[config.mk]
export PLATFORM = asap7
export DESIGN_NAME = sprite_blitter
export DESIGN_NICKNAME = d
export VERILOG_FILES = /design/src/rtl/sprite_pkg.sv /design/src/rtl/raster_counter.sv /design/src/rtl/sprite_blitter.sv
export SDC_FILE = /design/constraint.sdc
export NUM_CORES = 1
export LEC_CHECK = 0
export BUFFER_PORTS_ARGS = -buffer_cell BUFx4_ASAP7_75t_R
export CAP_MARGIN = 25
export CORE_MARGIN = 1.5
export CORE_UTILIZATION = 43
export CORNER = BC
export DETAILED_ROUTE_END_ITERATION = 10
export PLACE_DENSITY = 0.68
export SLEW_MARGIN = 20
export SYNTH_ARGS = -nofsm -noshare
export SYNTH_HDL_FRONTEND = slang
export SYNTH_HIERARCHICAL = 1
export SYNTH_MINIMUM_KEEP_SIZE = 0
export SYNTH_SLANG_ARGS = --single-unit
[constraint.sdc]
# times in ps, capacitances in fF
create_clock -name clk -period 829 [get_ports clk]
set_clock_uncertainty 5 [all_clocks]
set_input_delay 82.9 -clock clk [delete_from_list [all_inputs] [get_ports clk]]
set_output_delay 82.9 -clock clk [all_outputs]
set_load 5 [all_outputs]
[src/rtl/sprite_pkg.sv]
// sprite_pkg
//   Shared types and constants for the sprite blitter slice.
//   - state_t      : blitter sequencing states
//   - DEF_*        : default screen geometry and colour depth
//   - clip()       : true when a coordinate sum lies outside the visible area
package sprite_pkg;

  typedef enum logic [2:0] {
    IDLE,
    ERASE,
    DRAW,
    FLUSH,
    DONE
  } state_t;

  localparam int DEF_SCREEN_W = 320;
  localparam int DEF_SCREEN_H = 240;
  localparam int DEF_COLOR_W  = 3;

  // Sums arrive zero-extended, so a carry out of the coordinate width
  // simply shows up as a large value and is clipped like any other.
  function automatic logic clip(input logic [31:0] sum, input logic [31:0] limit);
    return sum >= limit;
  endfunction

endpackage

[src/rtl/raster_counter.sv]
// raster_counter
//   Walks a W x H rectangle in raster order: col is the inner index, row
//   the outer one, addr = row*W + col kept as its own incrementing counter.
//   Ports:
//     clk, resetn : clock, asynchronous active-low reset
//     clear       : force back to pixel 0
//     step        : advance one pixel (wraps to 0 after the last pixel)
//     col, row    : current pixel position inside the rectangle
//     addr        : linear texel address of the current pixel
//     last        : current pixel is the final one of the rectangle
module raster_counter #(
  parameter int W      = 10,
  parameter int H      = 10,
  parameter int COL_W  = (W > 1) ? $clog2(W) : 1,
  parameter int ROW_W  = (H > 1) ? $clog2(H) : 1,
  parameter int ADDR_W = (W * H > 1) ? $clog2(W * H) : 1
) (
  input  logic              clk,
  input  logic              resetn,
  input  logic              clear,
  input  logic              step,
  output logic [COL_W-1:0]  col,
  output logic [ROW_W-1:0]  row,
  output logic [ADDR_W-1:0] addr,
  output logic              last
);

  logic col_end;

  assign col_end = (col == COL_W'(W - 1));
  assign last    = col_end && (row == ROW_W'(H - 1));

  always_ff @(posedge clk or negedge resetn) begin
    if (!resetn) begin
      col  <= '0;
      row  <= '0;
      addr <= '0;
    end else if (clear || (step && last)) begin
      col  <= '0;
      row  <= '0;
      addr <= '0;
    end else if (step) begin
      addr <= addr + 1'b1;
      if (col_end) begin
        col <= '0;
        row <= row + 1'b1;
      end else begin
        col <= col + 1'b1;
      end
    end
  end

endmodule

[src/rtl/sprite_blitter.sv]
// sprite_blitter
//   On an accepted start, erases the previous sprite footprint to BG_COLOR
//   (skipped on the first draw after reset), then draws an SPR_W x SPR_H
//   sprite from a synchronous ROM at the new position. Off-screen pixels
//   and transparent texels are not plotted but still take their cycle.
//   Ports:
//     clk, resetn          : clock, asynchronous active-low reset
//     start, new_x, new_y  : draw request and new top-left position
//     busy, done           : operation in progress / one-cycle completion
//     rom_addr, rom_data   : texel ROM interface (data one cycle after addr)
//     vga_x/y/colour/plot  : pixel write interface to the VGA adapter
module sprite_blitter
  import sprite_pkg::*;
#(
  parameter int SPR_W        = 10,
  parameter int SPR_H        = 10,
  parameter int COORD_W      = 11,
  parameter int SCREEN_W     = DEF_SCREEN_W,
  parameter int SCREEN_H     = DEF_SCREEN_H,
  parameter int COLOR_W      = DEF_COLOR_W,
  parameter int BG_COLOR     = 0,
  parameter int TRANSP_EN    = 1,
  parameter int TRANSP_COLOR = 7,
  parameter int ADDR_W       = $clog2(SPR_W * SPR_H)
) (
  input  logic               clk,
  input  logic               resetn,
  input  logic               start,
  input  logic [COORD_W-1:0] new_x,
  input  logic [COORD_W-1:0] new_y,
  output logic               busy,
  output logic               done,
  output logic [ADDR_W-1:0]  rom_addr,
  input  logic [COLOR_W-1:0] rom_data,
  output logic [COORD_W-1:0] vga_x,
  output logic [COORD_W-1:0] vga_y,
  output logic [COLOR_W-1:0] vga_colour,
  output logic               vga_plot
);

  localparam int COL_W = (SPR_W > 1) ? $clog2(SPR_W) : 1;
  localparam int ROW_W = (SPR_H > 1) ? $clog2(SPR_H) : 1;

  state_t               state;
  logic                 flush_cnt;
  logic                 first_draw;
  logic [COORD_W-1:0]   lat_x, lat_y, old_x, old_y;
  logic [COORD_W-1:0]   base_x, base_y;
  logic [COORD_W:0]     x_sum, y_sum;
  logic                 pix_clip, transparent;
  logic [COL_W-1:0]     col;
  logic [ROW_W-1:0]     row;
  logic [ADDR_W-1:0]    cnt_addr;
  logic                 last, clear, step;
  logic [COORD_W-1:0]   d1_x, d1_y;
  logic                 d1_plot;

  raster_counter #(
    .W(SPR_W), .H(SPR_H), .COL_W(COL_W), .ROW_W(ROW_W), .ADDR_W(ADDR_W)
  ) u_raster (
    .clk(clk), .resetn(resetn), .clear(clear), .step(step),
    .col(col), .row(row), .addr(cnt_addr), .last(last)
  );

  assign clear    = (state == IDLE);
  assign step     = (state == ERASE) || (state == DRAW);
  assign rom_addr = cnt_addr;

  // Erase walks the old footprint, draw walks the latched new one.
  assign base_x = (state == ERASE) ? old_x : lat_x;
  assign base_y = (state == ERASE) ? old_y : lat_y;
  assign x_sum  = (COORD_W+1)'(base_x) + (COORD_W+1)'(col);
  assign y_sum  = (COORD_W+1)'(base_y) + (COORD_W+1)'(row);

  assign pix_clip    = clip(32'(x_sum), 32'(SCREEN_W)) | clip(32'(y_sum), 32'(SCREEN_H));
  assign transparent = (TRANSP_EN != 0) && (rom_data == COLOR_W'(TRANSP_COLOR));

  always_ff @(posedge clk or negedge resetn) begin
    if (!resetn) begin
      state      <= IDLE;
      busy       <= 1'b0;
      done       <= 1'b0;
      flush_cnt  <= 1'b0;
      first_draw <= 1'b1;
      lat_x      <= '0;
      lat_y      <= '0;
      old_x      <= '0;
      old_y      <= '0;
    end else begin
      case (state)
        IDLE: begin
          if (start) begin
            lat_x <= new_x;
            lat_y <= new_y;
            busy  <= 1'b1;
            state <= first_draw ? DRAW : ERASE;
          end
        end
        ERASE: begin
          if (last) state <= DRAW;
        end
        DRAW: begin
          if (last) begin
            flush_cnt <= 1'b0;
            state     <= FLUSH;
          end
        end
        // Two cycles let the ROM read and output register drain.
        FLUSH: begin
          flush_cnt <= 1'b1;
          if (flush_cnt) begin
            done  <= 1'b1;
            state <= DONE;
          end
        end
        DONE: begin
          done       <= 1'b0;
          busy       <= 1'b0;
          old_x      <= lat_x;
          old_y      <= lat_y;
          first_draw <= 1'b0;
          state      <= IDLE;
        end
        default: state <= IDLE;
      endcase
    end
  end

  // Erase pixels go straight to the output register; draw pixels wait one
  // stage in d1 so their coordinates line up with the ROM data.
  always_ff @(posedge clk or negedge resetn) begin
    if (!resetn) begin
      d1_x       <= '0;
      d1_y       <= '0;
      d1_plot    <= 1'b0;
      vga_x      <= '0;
      vga_y      <= '0;
      vga_colour <= '0;
      vga_plot   <= 1'b0;
    end else begin
      d1_x     <= x_sum[COORD_W-1:0];
      d1_y     <= y_sum[COORD_W-1:0];
      d1_plot  <= (state == DRAW) && !pix_clip;
      vga_plot <= 1'b0;
      if (state == ERASE) begin
        vga_x      <= x_sum[COORD_W-1:0];
        vga_y      <= y_sum[COORD_W-1:0];
        vga_colour <= COLOR_W'(BG_COLOR);
        vga_plot   <= !pix_clip;
      end else if (d1_plot) begin
        vga_x      <= d1_x;
        vga_y      <= d1_y;
        vga_colour <= rom_data;
        vga_plot   <= !transparent;
      end
    end
  end

endmodule

# After elaboration in Yosys (flattened, before gate mapping)
# Cells that the tools add are included.
op_classes:
  add_sub_neg: 5
  n_mul: 0
  div_mod_pow: 0
  n_lt_le_gt_ge: 2
  eq_ne: 11
  n_shift: 0
  mux: 30
  n_bitwise: 1
  reduce_logical: 20
ops:
  columns: ["cell", "n"]
  rows:
  - ["$mux 11", 6]
  - ["$add 11x4->12", 2]
  - ["$mux 4", 6]
  - ["$mux 3", 6]
  - ["$mux 7", 2]
  - ["$ge 12x8->1 const B", 1]
  - ["$ge 12x9->1 const B", 1]
  - ["$pmux 3 s4", 1]
  - ["$reduce_bool 2->1", 6]
  - ["$reduce_and 2->1", 5]
  - ["$add 4x1->4 const B", 2]
  - ["$eq 4x4->1 const B", 2]
  - ["$add 7x1->7 const B", 1]
  - ["$eq 3x2->1 const B", 2]
  - ["$eq 3x3->1 const B", 2]
  - ["$pmux 1 s2", 3]
  - ["$mux 1", 5]
  - ["$ne 2x1->1 const B", 2]
  - ["$ne 2x2->1 const B", 2]
  - ["$reduce_and 4->1", 1]
  - ["$eq 3x1->1 const B", 1]
  - ["$logic_and 1x1->1", 3]
  - ["$logic_not 3->1", 1]
  - ["$logic_not 1->1", 2]
  - ["other kinds (3)", 4]
word_totals:
  regBits: 115
  latchBits: 0
  mem_bits_rw: 0
  rom_bits: 0
  input_bits: 28
  out_inout_bits: 35
  wordCells: 88
  mem_count: 0

# Depth between registers and ports, before layout
# Gate-level depths: netlist of run 1.
logic_depth:
  depth_word: 7
  ltp_mapped: 15
  mapped_depth_nobuf: 11

# Modules after synthesis
# The synthesis of run 1 kept the hierarchy.
by_module_without_submodules:
  columns: ["module", "n_inst", "cells_per_inst", "area_per_inst_um2", "seq_area_each_um2"]
  rows:
  - ["sprite_blitter", 1, 520, 78.630, 37.908]
  - ["raster_counter", 1, 92, 12.714, 5.686]

# Worst setup path after synthesis of run 1
# Ideal clock, no wire load.
synth_timing:
  kind: "register to register"
  startpoint: "register state[1]"
  endpoint: "register d1_plot"
  setup_time_ps: 15.0
  t_arrival_ps: 348.8
  required_ps: 809.0
  path_slack_ps: 460.3
  stages_incl_launch_ff: 16
  n_path_buf: 4
  period_less_slack_ps: 368.7
  cell_sequence: "DFFASRHQNx1 -> BUFx6f -> AND2x4 -> BUFx12f -> BUFx6f -> AND3x1 -> OR3x2 -> FAx1 -> INVx1 -> OA211x2 -> OR3x1 -> AO31x2 -> BUFx4f -> OAI21x1 -> AND5x1 -> AND5x2"
synth_between:
  elab_chain_cells: 7
  word_cells_on_any_way: 11
  cone_classes: "add/sub (2); order compare (2); eq/ne (2); mux (2); bitwise (1); reduce/logical (2)"
synth_rtl:
  columns: ["item", "line", "text"]
  rows:
  - ["start: declaration", "sprite_blitter.sv:44", "state_t state;"]
  - ["start signal: assignment", "sprite_blitter.sv:96", "state <= first_draw ? DRAW : ERASE;"]
  - ["$eq 3x1->1", "sprite_blitter.sv:70, sprite_blitter.sv:71", null]
  - ["$mux 11 (on tied branches)", "sprite_blitter.sv:70, sprite_blitter.sv:71", null]
  - ["$add 11x4->12 (on tied branches)", "sprite_blitter.sv:72, sprite_blitter.sv:73", null]
  - ["$ge 12x9->1 / $ge 12x8->1 (equally long branches)", "sprite_pkg.sv:23", "return sum >= limit;"]
  - ["$or 1x1->1", "sprite_blitter.sv:75", "assign pix_clip = clip(32'(x_sum), 32'(SCREEN_W)) | clip(32'(y_sum), 32'(SCREEN_H));"]
  - ["$logic_not 1->1", "sprite_blitter.sv:143", "d1_plot <= (state == DRAW) && !pix_clip;"]
  - ["$logic_and 1x1->1 (*)", "sprite_blitter.sv:143", null]
  - ["end signal: assignment", "sprite_blitter.sv:143", null]
  - ["end: declaration", "sprite_blitter.sv:56", "logic d1_plot;"]
# Every way passes the cells marked *; elsewhere a longest branch is shown, timed or not.
# A chain may end at the register's enable or synchronous reset.

# Worst setup path in the final report of run 1
layout_timing:
  startpoint: "register state[0]"
  endpoint: "register d1_plot"
# The elaborated chain is that of the path after synthesis.

==> results of run 1 <==
==> cell type report <==
type	instances	area [um2]
well taps	106	3.09
repair buffers	66	7.38
clock buffers	24	4.67
inverters	66	3.05
fillers	1074	98.7
multi-input cells	396	41.6
clock inverters	8	0.744
flip-flops and latches	115	43.6
tie cells	115	5.03
==> worst max-delay path, cell delays in order, from the launching register on <==
cell and delay (ps):
DFFASRHQNx1 102, INVx6 38, NAND2x2 40, AO21x1 34
FAx1 25, INVx1 15, OA211x2 30, OR3x1 26
AO31x2 29, OAI21x1 18, AND5x1 34, AND5x2 31
==> metal layers <==
layer,GRT usage (%),vias to the layer above,share of wire [%]
M1,-,2285,-
M2,17.2,3385,43
M3,12.6,338,47
M4,2.14,46,7.6
M5,1.62,0,2.0
M6,0,0,0
M7,0,-,0
==> power groups by stage <==
stage / sequential [mW] / clock (mW) / combinational (mW)
after floorplan: 0.412 / 0 / 0.626
after global placement: 0.436 / 0 / 0.678
after detailed placement: 0.438 / 0 / 0.688
after CTS: 0.433 / 0.258 / 0.689
after global routing: 0.439 / 0.266 / 0.719
final: 0.433 / 0.256 / 0.688
==> worst min-delay path by stage <==
stage          startpoint       end  slack, ps  cells past startpoint
2_1_floorplan    old_x[0]  old_x[0]         32                      1
3_3_place_gp     old_y[4]  old_y[4]         34                      1
3_5_place_dp     old_y[4]  old_y[4]         34                      1
4_1_cts          new_y[2]  lat_y[2]         33                      2
5_1_grt          new_y[9]  lat_y[9]         30                      2
6_report           resetn      busy         33                      2
==> metrics by stage <==
step,cell area [um2],instances,hold WS (ps),utilization [%]
5_1_grt,109,896,30.5,52.5
3_5_place_dp,103,862,33.9,49.6
4_1_cts,109,894,32.6,52.2
3_3_place_gp,103,860,33.8,49.4
2_1_floorplan,96.3,725,32.2,-
6_report,109,896,32.7,52.5
==> logic make-up after synthesis <==
logic type | share of synthesized area [%]
AND/OR/NAND/NOR | 19.8
AO/OA/AOI/OAI | 20.1
flip-flops | 47.7
buffers and inverters | 6.64
XOR/XNOR | 4.60
adder cells (fa/ha/maj) | 1.02
other | 0.0958
==> registers in the layout, indices dropped and copies added, names as in the netlist <==
name,flops
d1_y,11
u_raster/col,4
state,3
flush_cnt,1
first_draw,1
done,1
old_x,11
lat_y,11
vga_colour,3
u_raster/addr,7
d1_plot,1
old_y,11
busy,1
d1_x,11
lat_x,11
vga_x,11
vga_y,11
vga_plot,1
u_raster/row,4
==> layout by cell type, fill, tap and decap left out, types with 4 or more instances in the layout <==
| cell | synthesis | final |
|---|---|---|
| NOR2x1 | 33 | 33 |
| NAND2x1 | 33 | 33 |
| AND2x2 | 36 | 36 |
| INVx5 | 0 | 4 |
| OR2x2 | 7 | 7 |
| XOR2x2 | 9 | 9 |
| OR4x1 | 9 | 9 |
| OA21x2 | 18 | 18 |
| MAJx2 | 4 | 4 |
| OAI21x1 | 8 | 8 |
| XNOR2x2 | 15 | 15 |
| AO21x1 | 69 | 69 |
| AND3x1 | 29 | 29 |
| BUFx4 | 0 | 63 |
| BUFx10 | 0 | 18 |
| OR3x1 | 26 | 26 |
| INVx1 | 61 | 61 |
| AND4x1 | 8 | 8 |
| TIEHIx1 | 2 | 115 |
| INVx4 | 1 | 4 |
| OA211x2 | 32 | 32 |
| AOI21x1 | 28 | 28 |
| DFFASRHQNx1 | 115 | 115 |
==> flow_metrics.env, run 1 <==
export IMPL_status="finished clean"
export IMPL_dp_slack_ps=374
export IMPL_wl_m4_um=127
export IMPL_p_sw_share_pct=38.4
export IMPL_syn_inst=612
export IMPL_finalMaxSlewViolations=0
export IMPL_drt_iter0_drc=172
export IMPL_cts_tree="built"
export IMPL_cp_arrival_ps=515
export IMPL_cts_resized=0
export IMPL_hp_class="input port to async pin"
export IMPL_m2Wirelength_um=722
export IMPL_grt_max_degree=116
export IMPL_power_density_nw_per_um2=12600
export IMPL_ys_ff_latch=115
export IMPL_place_gp_congestion=0.548
export IMPL_max_cap_violations=0
export IMPL_start_util_pct=43.9
export IMPL_synth_top_area_share_pct=47.7
export IMPL_clk_pin_slew_ps=11
export IMPL_clockBufferDepth=2
export IMPL_wl_per_cell_um=1.87
export IMPL_ys_flop_type="DFFASRHQNx1"
export IMPL_synth_cell_type_count=46
export IMPL_synth_area_um2=91.3
export IMPL_r2r_start="state[0]"
export IMPL_synth_top_cells_by_area="DFFASRHQNx1 (48%), AO21x1 (6.6%), OA211x2 (4.1%)"
export IMPL_m3_length_um=787
export IMPL_clk_latency_ps=62
export IMPL_ys_seq_area_share_pct=47.7
export IMPL_share_comb_of_total_power_pct=50.0
export IMPL_async_reset_ff_share_pct=100
export IMPL_worstRegToRegCells=11
export IMPL_p_sw_mw=0.528
export IMPL_slew_headroom_pct=44.9
export IMPL_crit_path_start="state[0]"
export IMPL_cp_max_fo=41
export IMPL_drc=0
export IMPL_cp_endpoint="d1_plot"
export IMPL_num_antenna_cells=0
export IMPL_grt_pass1_wl_um=2760
export IMPL_setup_viol_count_final=0
export IMPL_setup_tns_ps=0
export IMPL_synth_common_cells="DFFASRHQNx1 (115), AO21x1 (69), INVx1 (61)"
export IMPL_cts_setup_buffers=0
export IMPL_fin_crit_ps=474
export IMPL_core_area_um2=208
export IMPL_fin_nets=807
export IMPL_yosysMostFrequentCell="DFFASRHQNx1"
export IMPL_die_h_um=17.6
export IMPL_clk_root_buffer_cell="BUFx4"
export IMPL_fin_ws_ps=355
export IMPL_cts_hold_buf=0
export IMPL_cts_buffers=17
export IMPL_leakage_nw=55.2
export IMPL_avgSynthCellArea_um2=0.149
export IMPL_clockPowerShare_pct=18.6
export IMPL_viasPerCell=6.76
export IMPL_vdd_ir_drop_max_uv=3470
export IMPL_tightestPinTransition_ps=176
export IMPL_cp_end_kind="register"
export IMPL_critPathKind="register to register"
export IMPL_yosysTopAreaCell="DFFASRHQNx1"
export IMPL_clkSinkCount=115
export IMPL_fmax_mhz=2110
export IMPL_first_pass_iters=4
export IMPL_drive_gt1_share_pct=30.5
export IMPL_core_rowCount=53
export IMPL_hpwl_um=1240
export IMPL_io_pins=63
export IMPL_antenna_left=0
export IMPL_yosysWarnings=33
export IMPL_routed_wl_um=1670
export IMPL_chipWidth_um=17.6
export IMPL_overflow=0
export IMPL_rsz0062_at_grt="false"
export IMPL_fin_crit_sh_pct=57.2
export IMPL_grt_pass1_vias=5594
export IMPL_io_buffers=62
export IMPL_r2r_end="d1_plot"
export IMPL_vias=6054
export IMPL_die_area_um2=309
export IMPL_cp_required_ps=870
export IMPL_rrSetupSlack_ps=355
export IMPL_htreeDepth=4
export IMPL_hold_violations=0
export IMPL_syn2layout_area_growth_pct=19.5
export IMPL_p_int_mw=0.848
export IMPL_power_frac_seq_pct=31.4
export IMPL_totalPowerFinal_mw=1.38
export IMPL_grt_use_total_pct=6.82
export IMPL_startpoint_type="register"
Note: power is estimated with default switching activity, not from simulation.
==> inputs of run 2 (changes only) <==
==> constraint.sdc (replaced) <==
# times in ps, capacitances in fF
create_clock -name clk -period 500 [get_ports clk]
set_clock_uncertainty 5 [all_clocks]
set_input_delay 50 -clock clk [delete_from_list [all_inputs] [get_ports clk]]
set_output_delay 50 -clock clk [all_outputs]
set_load 5 [all_outputs]
==> run 2 against run 1 <==
Compared with the run above: largest cell class unchanged; power is 68% higher; maximum frequency is 21% higher; cell count is 2.7% higher; flip-flop and latch count stayed put; count of clock-buffer cells in the layout is 3 higher; combinational power is 67% higher; final area is 2.0% higher; worst setup slack worse by 250 ps.
==> flow_metrics.env, run 2 (synthesis results as in run 1) <==
export IMPL_chipWidth_um=17.6
export IMPL_routed_wl_um=1690
export IMPL_die_h_um=17.6
export IMPL_worstRegToRegCells=11
export IMPL_power_density_nw_per_um2=20800
export IMPL_setup_viol_count_final=0
export IMPL_die_area_um2=309
export IMPL_path_cells="BUFx3 > OA21x2 > OR3x2 > FAx1 > INVx1 > OA211x2 > OR3x1 > AO31x2 > OAI21x1 > AND5x1 > AND5x2"
export IMPL_start_util_pct=43.9
export IMPL_htreeDepth=4
export IMPL_cp_end_kind="register"
export IMPL_syn2layout_area_growth_pct=21.9
export IMPL_cp_required_ps=540
export IMPL_cts_tree="built"
export IMPL_clockPowerShare_pct=19.6
export IMPL_final_cell_mix="DFFASRHQNx1 (115), TIEHIx1 (115), AO21x1 (69)"
export IMPL_vdd_ir_drop_max_uv=4550
export IMPL_place_gp_congestion=0.562
export IMPL_cp_max_fo=19
export IMPL_rrSetupSlack_ps=107
export IMPL_hold_end="lat_y[2]"
export IMPL_clk_pin_slew_ps=10
export IMPL_io_pins=63
export IMPL_leakage_nw=56.8
export IMPL_fin_crit_ps=393
export IMPL_p_sw_share_pct=37.4
export IMPL_hold_violations=0
export IMPL_vias=6130
export IMPL_tightestPinTransition_ps=176
export IMPL_overflow=0
export IMPL_num_antenna_cells=0
export IMPL_r2r_end="d1_plot"
export IMPL_first_pass_iters=4
export IMPL_fin_ws_ps=107
export IMPL_cp_slowest_cell="DFFASRHQNx1"
export IMPL_dpl_cell_area_um2=103
export IMPL_grt_pass1_wl_um=2760
export IMPL_share_comb_of_total_power_pct=49.7
export IMPL_r2r_start="state[0]"
export IMPL_p_int_mw=1.45
export IMPL_antenna_left=0
export IMPL_status="finished clean"
export IMPL_io_buffers=62
export IMPL_grt_use_total_pct=6.86
export IMPL_totalPowerFinal_mw=2.32
export IMPL_drive_gt1_share_pct=32.6
export IMPL_cp_arrival_ps=434
export IMPL_grt_max_degree=116
export IMPL_hp_class="input port to register"
export IMPL_hpwl_um=1220
export IMPL_setup_tns_ps=0
export IMPL_power_frac_seq_pct=30.7
export IMPL_cts_buffers=17
export IMPL_fin_crit_sh_pct=78.6
export IMPL_viasPerCell=6.66
export IMPL_p_sw_mw=0.868
export IMPL_dp_slack_ps=113
export IMPL_finalMaxSlewViolations=0
export IMPL_clk_latency_ps=62
export IMPL_grt_pass1_vias=5555
export IMPL_slew_headroom_pct=44.9
export IMPL_critPathKind="register to register"
export IMPL_fin_nets=832
export IMPL_clockBufferDepth=2
export IMPL_design_area_um2=111
export IMPL_drt_iter0_drc=158
export IMPL_core_area_um2=208
export IMPL_wl_per_cell_um=1.84
export IMPL_drc=0
export IMPL_rsz0062_at_grt="false"
export IMPL_max_cap_violations=0
export IMPL_holdPathStages=2
export IMPL_cp_slowest_stage_delay_ps=71
export IMPL_clkSinkCount=115
export IMPL_cts_setup_buffers=0
export IMPL_fmax_mhz=2540
export IMPL_clk_root_buffer_cell="BUFx4"
export IMPL_holdCritStartpoint="new_y[2]"
export IMPL_core_rowCount=53
export IMPL_startpoint_type="register"
run 2: timing repair:
| action | 4_1_cts | 5_1_grt |
|---|---|---|
| endpoints found under the hold margin | 17 | 11 |
| gates resized for setup | 0 | 0 |
| setup endpoints to repair | 0 | 0 |
| hold buffers | 17 | 6 |
run 2: power groups by stage:
stage                     clock network, mW  logic, mW  registers, mW
after floorplan                           0       1.04          0.682
after global placement                    0       1.13          0.714
after detailed placement                  0       1.15          0.718
after CTS                             0.459       1.15          0.711
after global routing                  0.471       1.21          0.721
final                                 0.455       1.15          0.711
run 2: worst max path at each step:
stage | start | end | slack [ps] | cells after the start
2_1_floorplan | state[1] | d1_plot | 131 | 15
3_3_place_gp | state[0] | d1_plot | 119 | 11
3_5_place_dp | state[0] | d1_plot | 113 | 11
4_1_cts | state[0] | d1_plot | 109 | 11
5_1_grt | state[0] | d1_plot | 98 | 11
6_report | state[0] | d1_plot | 107 | 11
run 2: layout make-up:
cell class	count	area, um2
clock buffers	27	5.47
clock inverters	4	0.335
fillers	994	96.5
inverters	66	3.05
multi-input cells	396	41.6
flip-flops and latches	115	43.6
well taps	106	3.09
tie cells	115	5.03
repair buffers	91	9.20
run 2: per-layer routing:
metal / part of all wire, % / global-route usage [%] / wire length (um) / up-vias
M1: - / - / - / 2334
M2: 42 / 17.3 / 716 / 3417
M3: 48 / 12.6 / 807 / 330
M4: 7.6 / 1.85 / 129 / 49
M5: 2.4 / 2.11 / 41 / 0
M6: 0 / 0 / 0 / 0
M7: 0 / 0 / 0 / -
run 2: critical path, delay by kind of cell, from the launching register on:
family                   cells  cell delay (ps)
adder cells (fa/ha/maj)      1               24
flip-flops                   1               71
AO/OA/AOI/OAI                4              100
AND/OR/NAND/NOR              4              120
buffers and inverters        2               52
run 2: per-stage QoR:
step,hold slack (ps),utilization (%),cells
CTS,0.179,53.1,912
detailed placement,33.9,49.7,864
floorplan,19.2,-,725
global route,0.116,53.6,920
global placement,33.7,49.5,862
finish,2.66,53.6,920
==> inputs of run 3 (changes only) <==
--- a/config.mk
+++ b/config.mk
@@ -11,7 +11,7 @@
 export CORE_UTILIZATION = 43
 export CORNER = BC
 export DETAILED_ROUTE_END_ITERATION = 10
-export PLACE_DENSITY = 0.68
+export PLACE_DENSITY = 0.7
 export SLEW_MARGIN = 20
 export SYNTH_ARGS = -nofsm -noshare
 export SYNTH_HDL_FRONTEND = slang
==> constraint.sdc (replaced) <==
# times in ps, capacitances in fF
create_clock -name clk -period 340 [get_ports clk]
set_clock_uncertainty 5 [all_clocks]
set_input_delay 34 -clock clk [delete_from_list [all_inputs] [get_ports clk]]
set_output_delay 34 -clock clk [all_outputs]
set_load 5 [all_outputs]
==> run 3 against run 2 <==
Compared with the run above: routed wire length rose by 0.71%; clock power rose by 34%; worst setup slack got worse by 100 ps; largest power group unchanged; critical endpoint unchanged.
==> flow_metrics.env, run 3 (synthesis results as in run 1) <==
export IMPL_dpl_cell_area_um2=104
export IMPL_dp_slack_ps=8.33
export IMPL_gr_usage_m4_pct=2.02
export IMPL_grt_pass1_vias=5771
export IMPL_die_area_um2=309
export IMPL_grt_pass1_wl_um=2760
export IMPL_grtUsagem2_pct=16.3
export IMPL_grt_use_total_pct=6.87
export IMPL_fillers=1036
export IMPL_clk_pin_slew_ps=11
export IMPL_whs_ps=1.72
export IMPL_fin_nets=871
export IMPL_grt_busiest_layer="M2"
export IMPL_cp_end_kind="register"
export IMPL_syn2layout_area_growth_pct=24.1
export IMPL_finalMaxSlewViolations=0
export IMPL_slew_headroom_pct=45.5
export IMPL_clockBufferDepth=2
export IMPL_clk_latency_ps=62
export IMPL_overflow=0
export IMPL_io_buffers=62
export IMPL_fmax_mhz=2990
export IMPL_vdd_ir_drop_max_uv=6520
export IMPL_drt_iter0_drc=159
export IMPL_totalPowerFinal_mw=3.39
export IMPL_clk_root_buffer_cell="BUFx4"
export IMPL_design_area_um2=113
export IMPL_hpwl_um=1270
export IMPL_place_gp_congestion=0.553
export IMPL_grt_max_degree=64
export IMPL_fin_ws_ps=6.04
export IMPL_die_h_um=17.6
export IMPL_rrSetupSlack_ps=6
export IMPL_critPathKind="register to register"
export IMPL_cts_buffers=17
export IMPL_drive_gt1_share_pct=35.7
export IMPL_max_cap_violations=0
export IMPL_cp_arrival_ps=374
export IMPL_htreeDepth=4
export IMPL_io_pins=63
export IMPL_power_density_nw_per_um2=29900
export IMPL_core_rowCount=53
export IMPL_first_pass_iters=4
export IMPL_drc=0
export IMPL_cts_tree="built"
export IMPL_vias=6413
export IMPL_startpoint_type="register"
export IMPL_fin_crit_sh_pct=98.2
export IMPL_chipWidth_um=17.6
export IMPL_use_m3_pct=13.2
export IMPL_final_cell_mix="DFFASRHQNx1 (115), TIEHIx1 (115), AO21x1 (69)"
export IMPL_cp_max_fo=9
export IMPL_viasPerCell=6.68
export IMPL_hold_violations=0
export IMPL_tightestPinTransition_ps=174
export IMPL_wl_per_cell_um=1.78
export IMPL_cp_required_ps=380
export IMPL_fin_crit_ps=334
export IMPL_antenna_left=0
export IMPL_num_antenna_cells=0
export IMPL_start_util_pct=43.9
export IMPL_leakage_nw=58.0
export IMPL_status="finished clean"
export IMPL_utilization_pct=54.5
export IMPL_hp_class="input port to async pin"
export IMPL_routed_wl_um=1710
export IMPL_core_area_um2=208
export IMPL_setup_viol_count_final=0
export IMPL_clkSinkCount=115
## run 3: cell count changes in the layout (fill, tap and decap cells not counted)
cell,delta
BUFx3,+13
BUFx8,-1
BUFx16f,-2
BUFx12,-4
BUFx2,+30
BUFx6f,+2
INVx3,+2
## run 3: stage by stage
step	setup TNS, ps	cells
floorplan	-20.8	725
global placement	0	874
detailed placement	0	874
CTS	0	956
global route	-0.0641	960
finish	0	960
## run 3: final timing paths
kind                            cells past startpoint  startpoint  endpoint
min in group clk                                    4    new_y[9]  lat_y[9]
worst min-delay path                                3      resetn  lat_y[2]
worst min register to register                      1    old_y[4]  old_y[4]
worst max-delay path                               11    state[1]   d1_plot
worst max register to register                     11    state[1]   d1_plot
max in group asynchronous                           4      resetn  vga_x[2]
## run 3: report_power, final
part | switching [mW] | internal [mW] | total [mW]
registers | 0.188 | 0.840 | 1.03
clock network | 0.215 | 0.396 | 0.611
logic | 0.883 | 0.868 | 1.75
## run 3: layout make-up
cell class                 count  area [um2]  share of cell area (%)
clock inverter                 6       0.481                   0.424
timing repair buffer         130        11.7                    10.3
tie                          115        5.03                    4.44
multi-input combinational    396        41.6                    36.7
tap                          106        3.09                    2.73
clock buffer                  26        4.81                    4.24
sequential                   115        43.6                    38.5
inverter                      66        3.05                    2.69
## run 3: critical path: stages, from the launching register on
cell and delay [ps]:
DFFASRHQNx1 52, AND2x4 24, AND3x1 15, OR3x2 28, FAx1 23, INVx1 15
OA211x2 29, OR3x1 24, AO31x2 26, NAND2x1 14, AND5x1 35, AND5x2 25
## run 3: timing repair
action	4_1_cts	5_1_grt
endpoints found under the setup margin	0	1
gates resized for setup	0	0
setup buffers	0	4
hold buffers	50	0
hold endpoints to repair	77	0
## run 3: layer usage
metal	share of wire, %	wire (um)
M3	49	835
M5	2.6	44
M6	0	0
M7	0	0
M2	40	688
M4	8.1	138
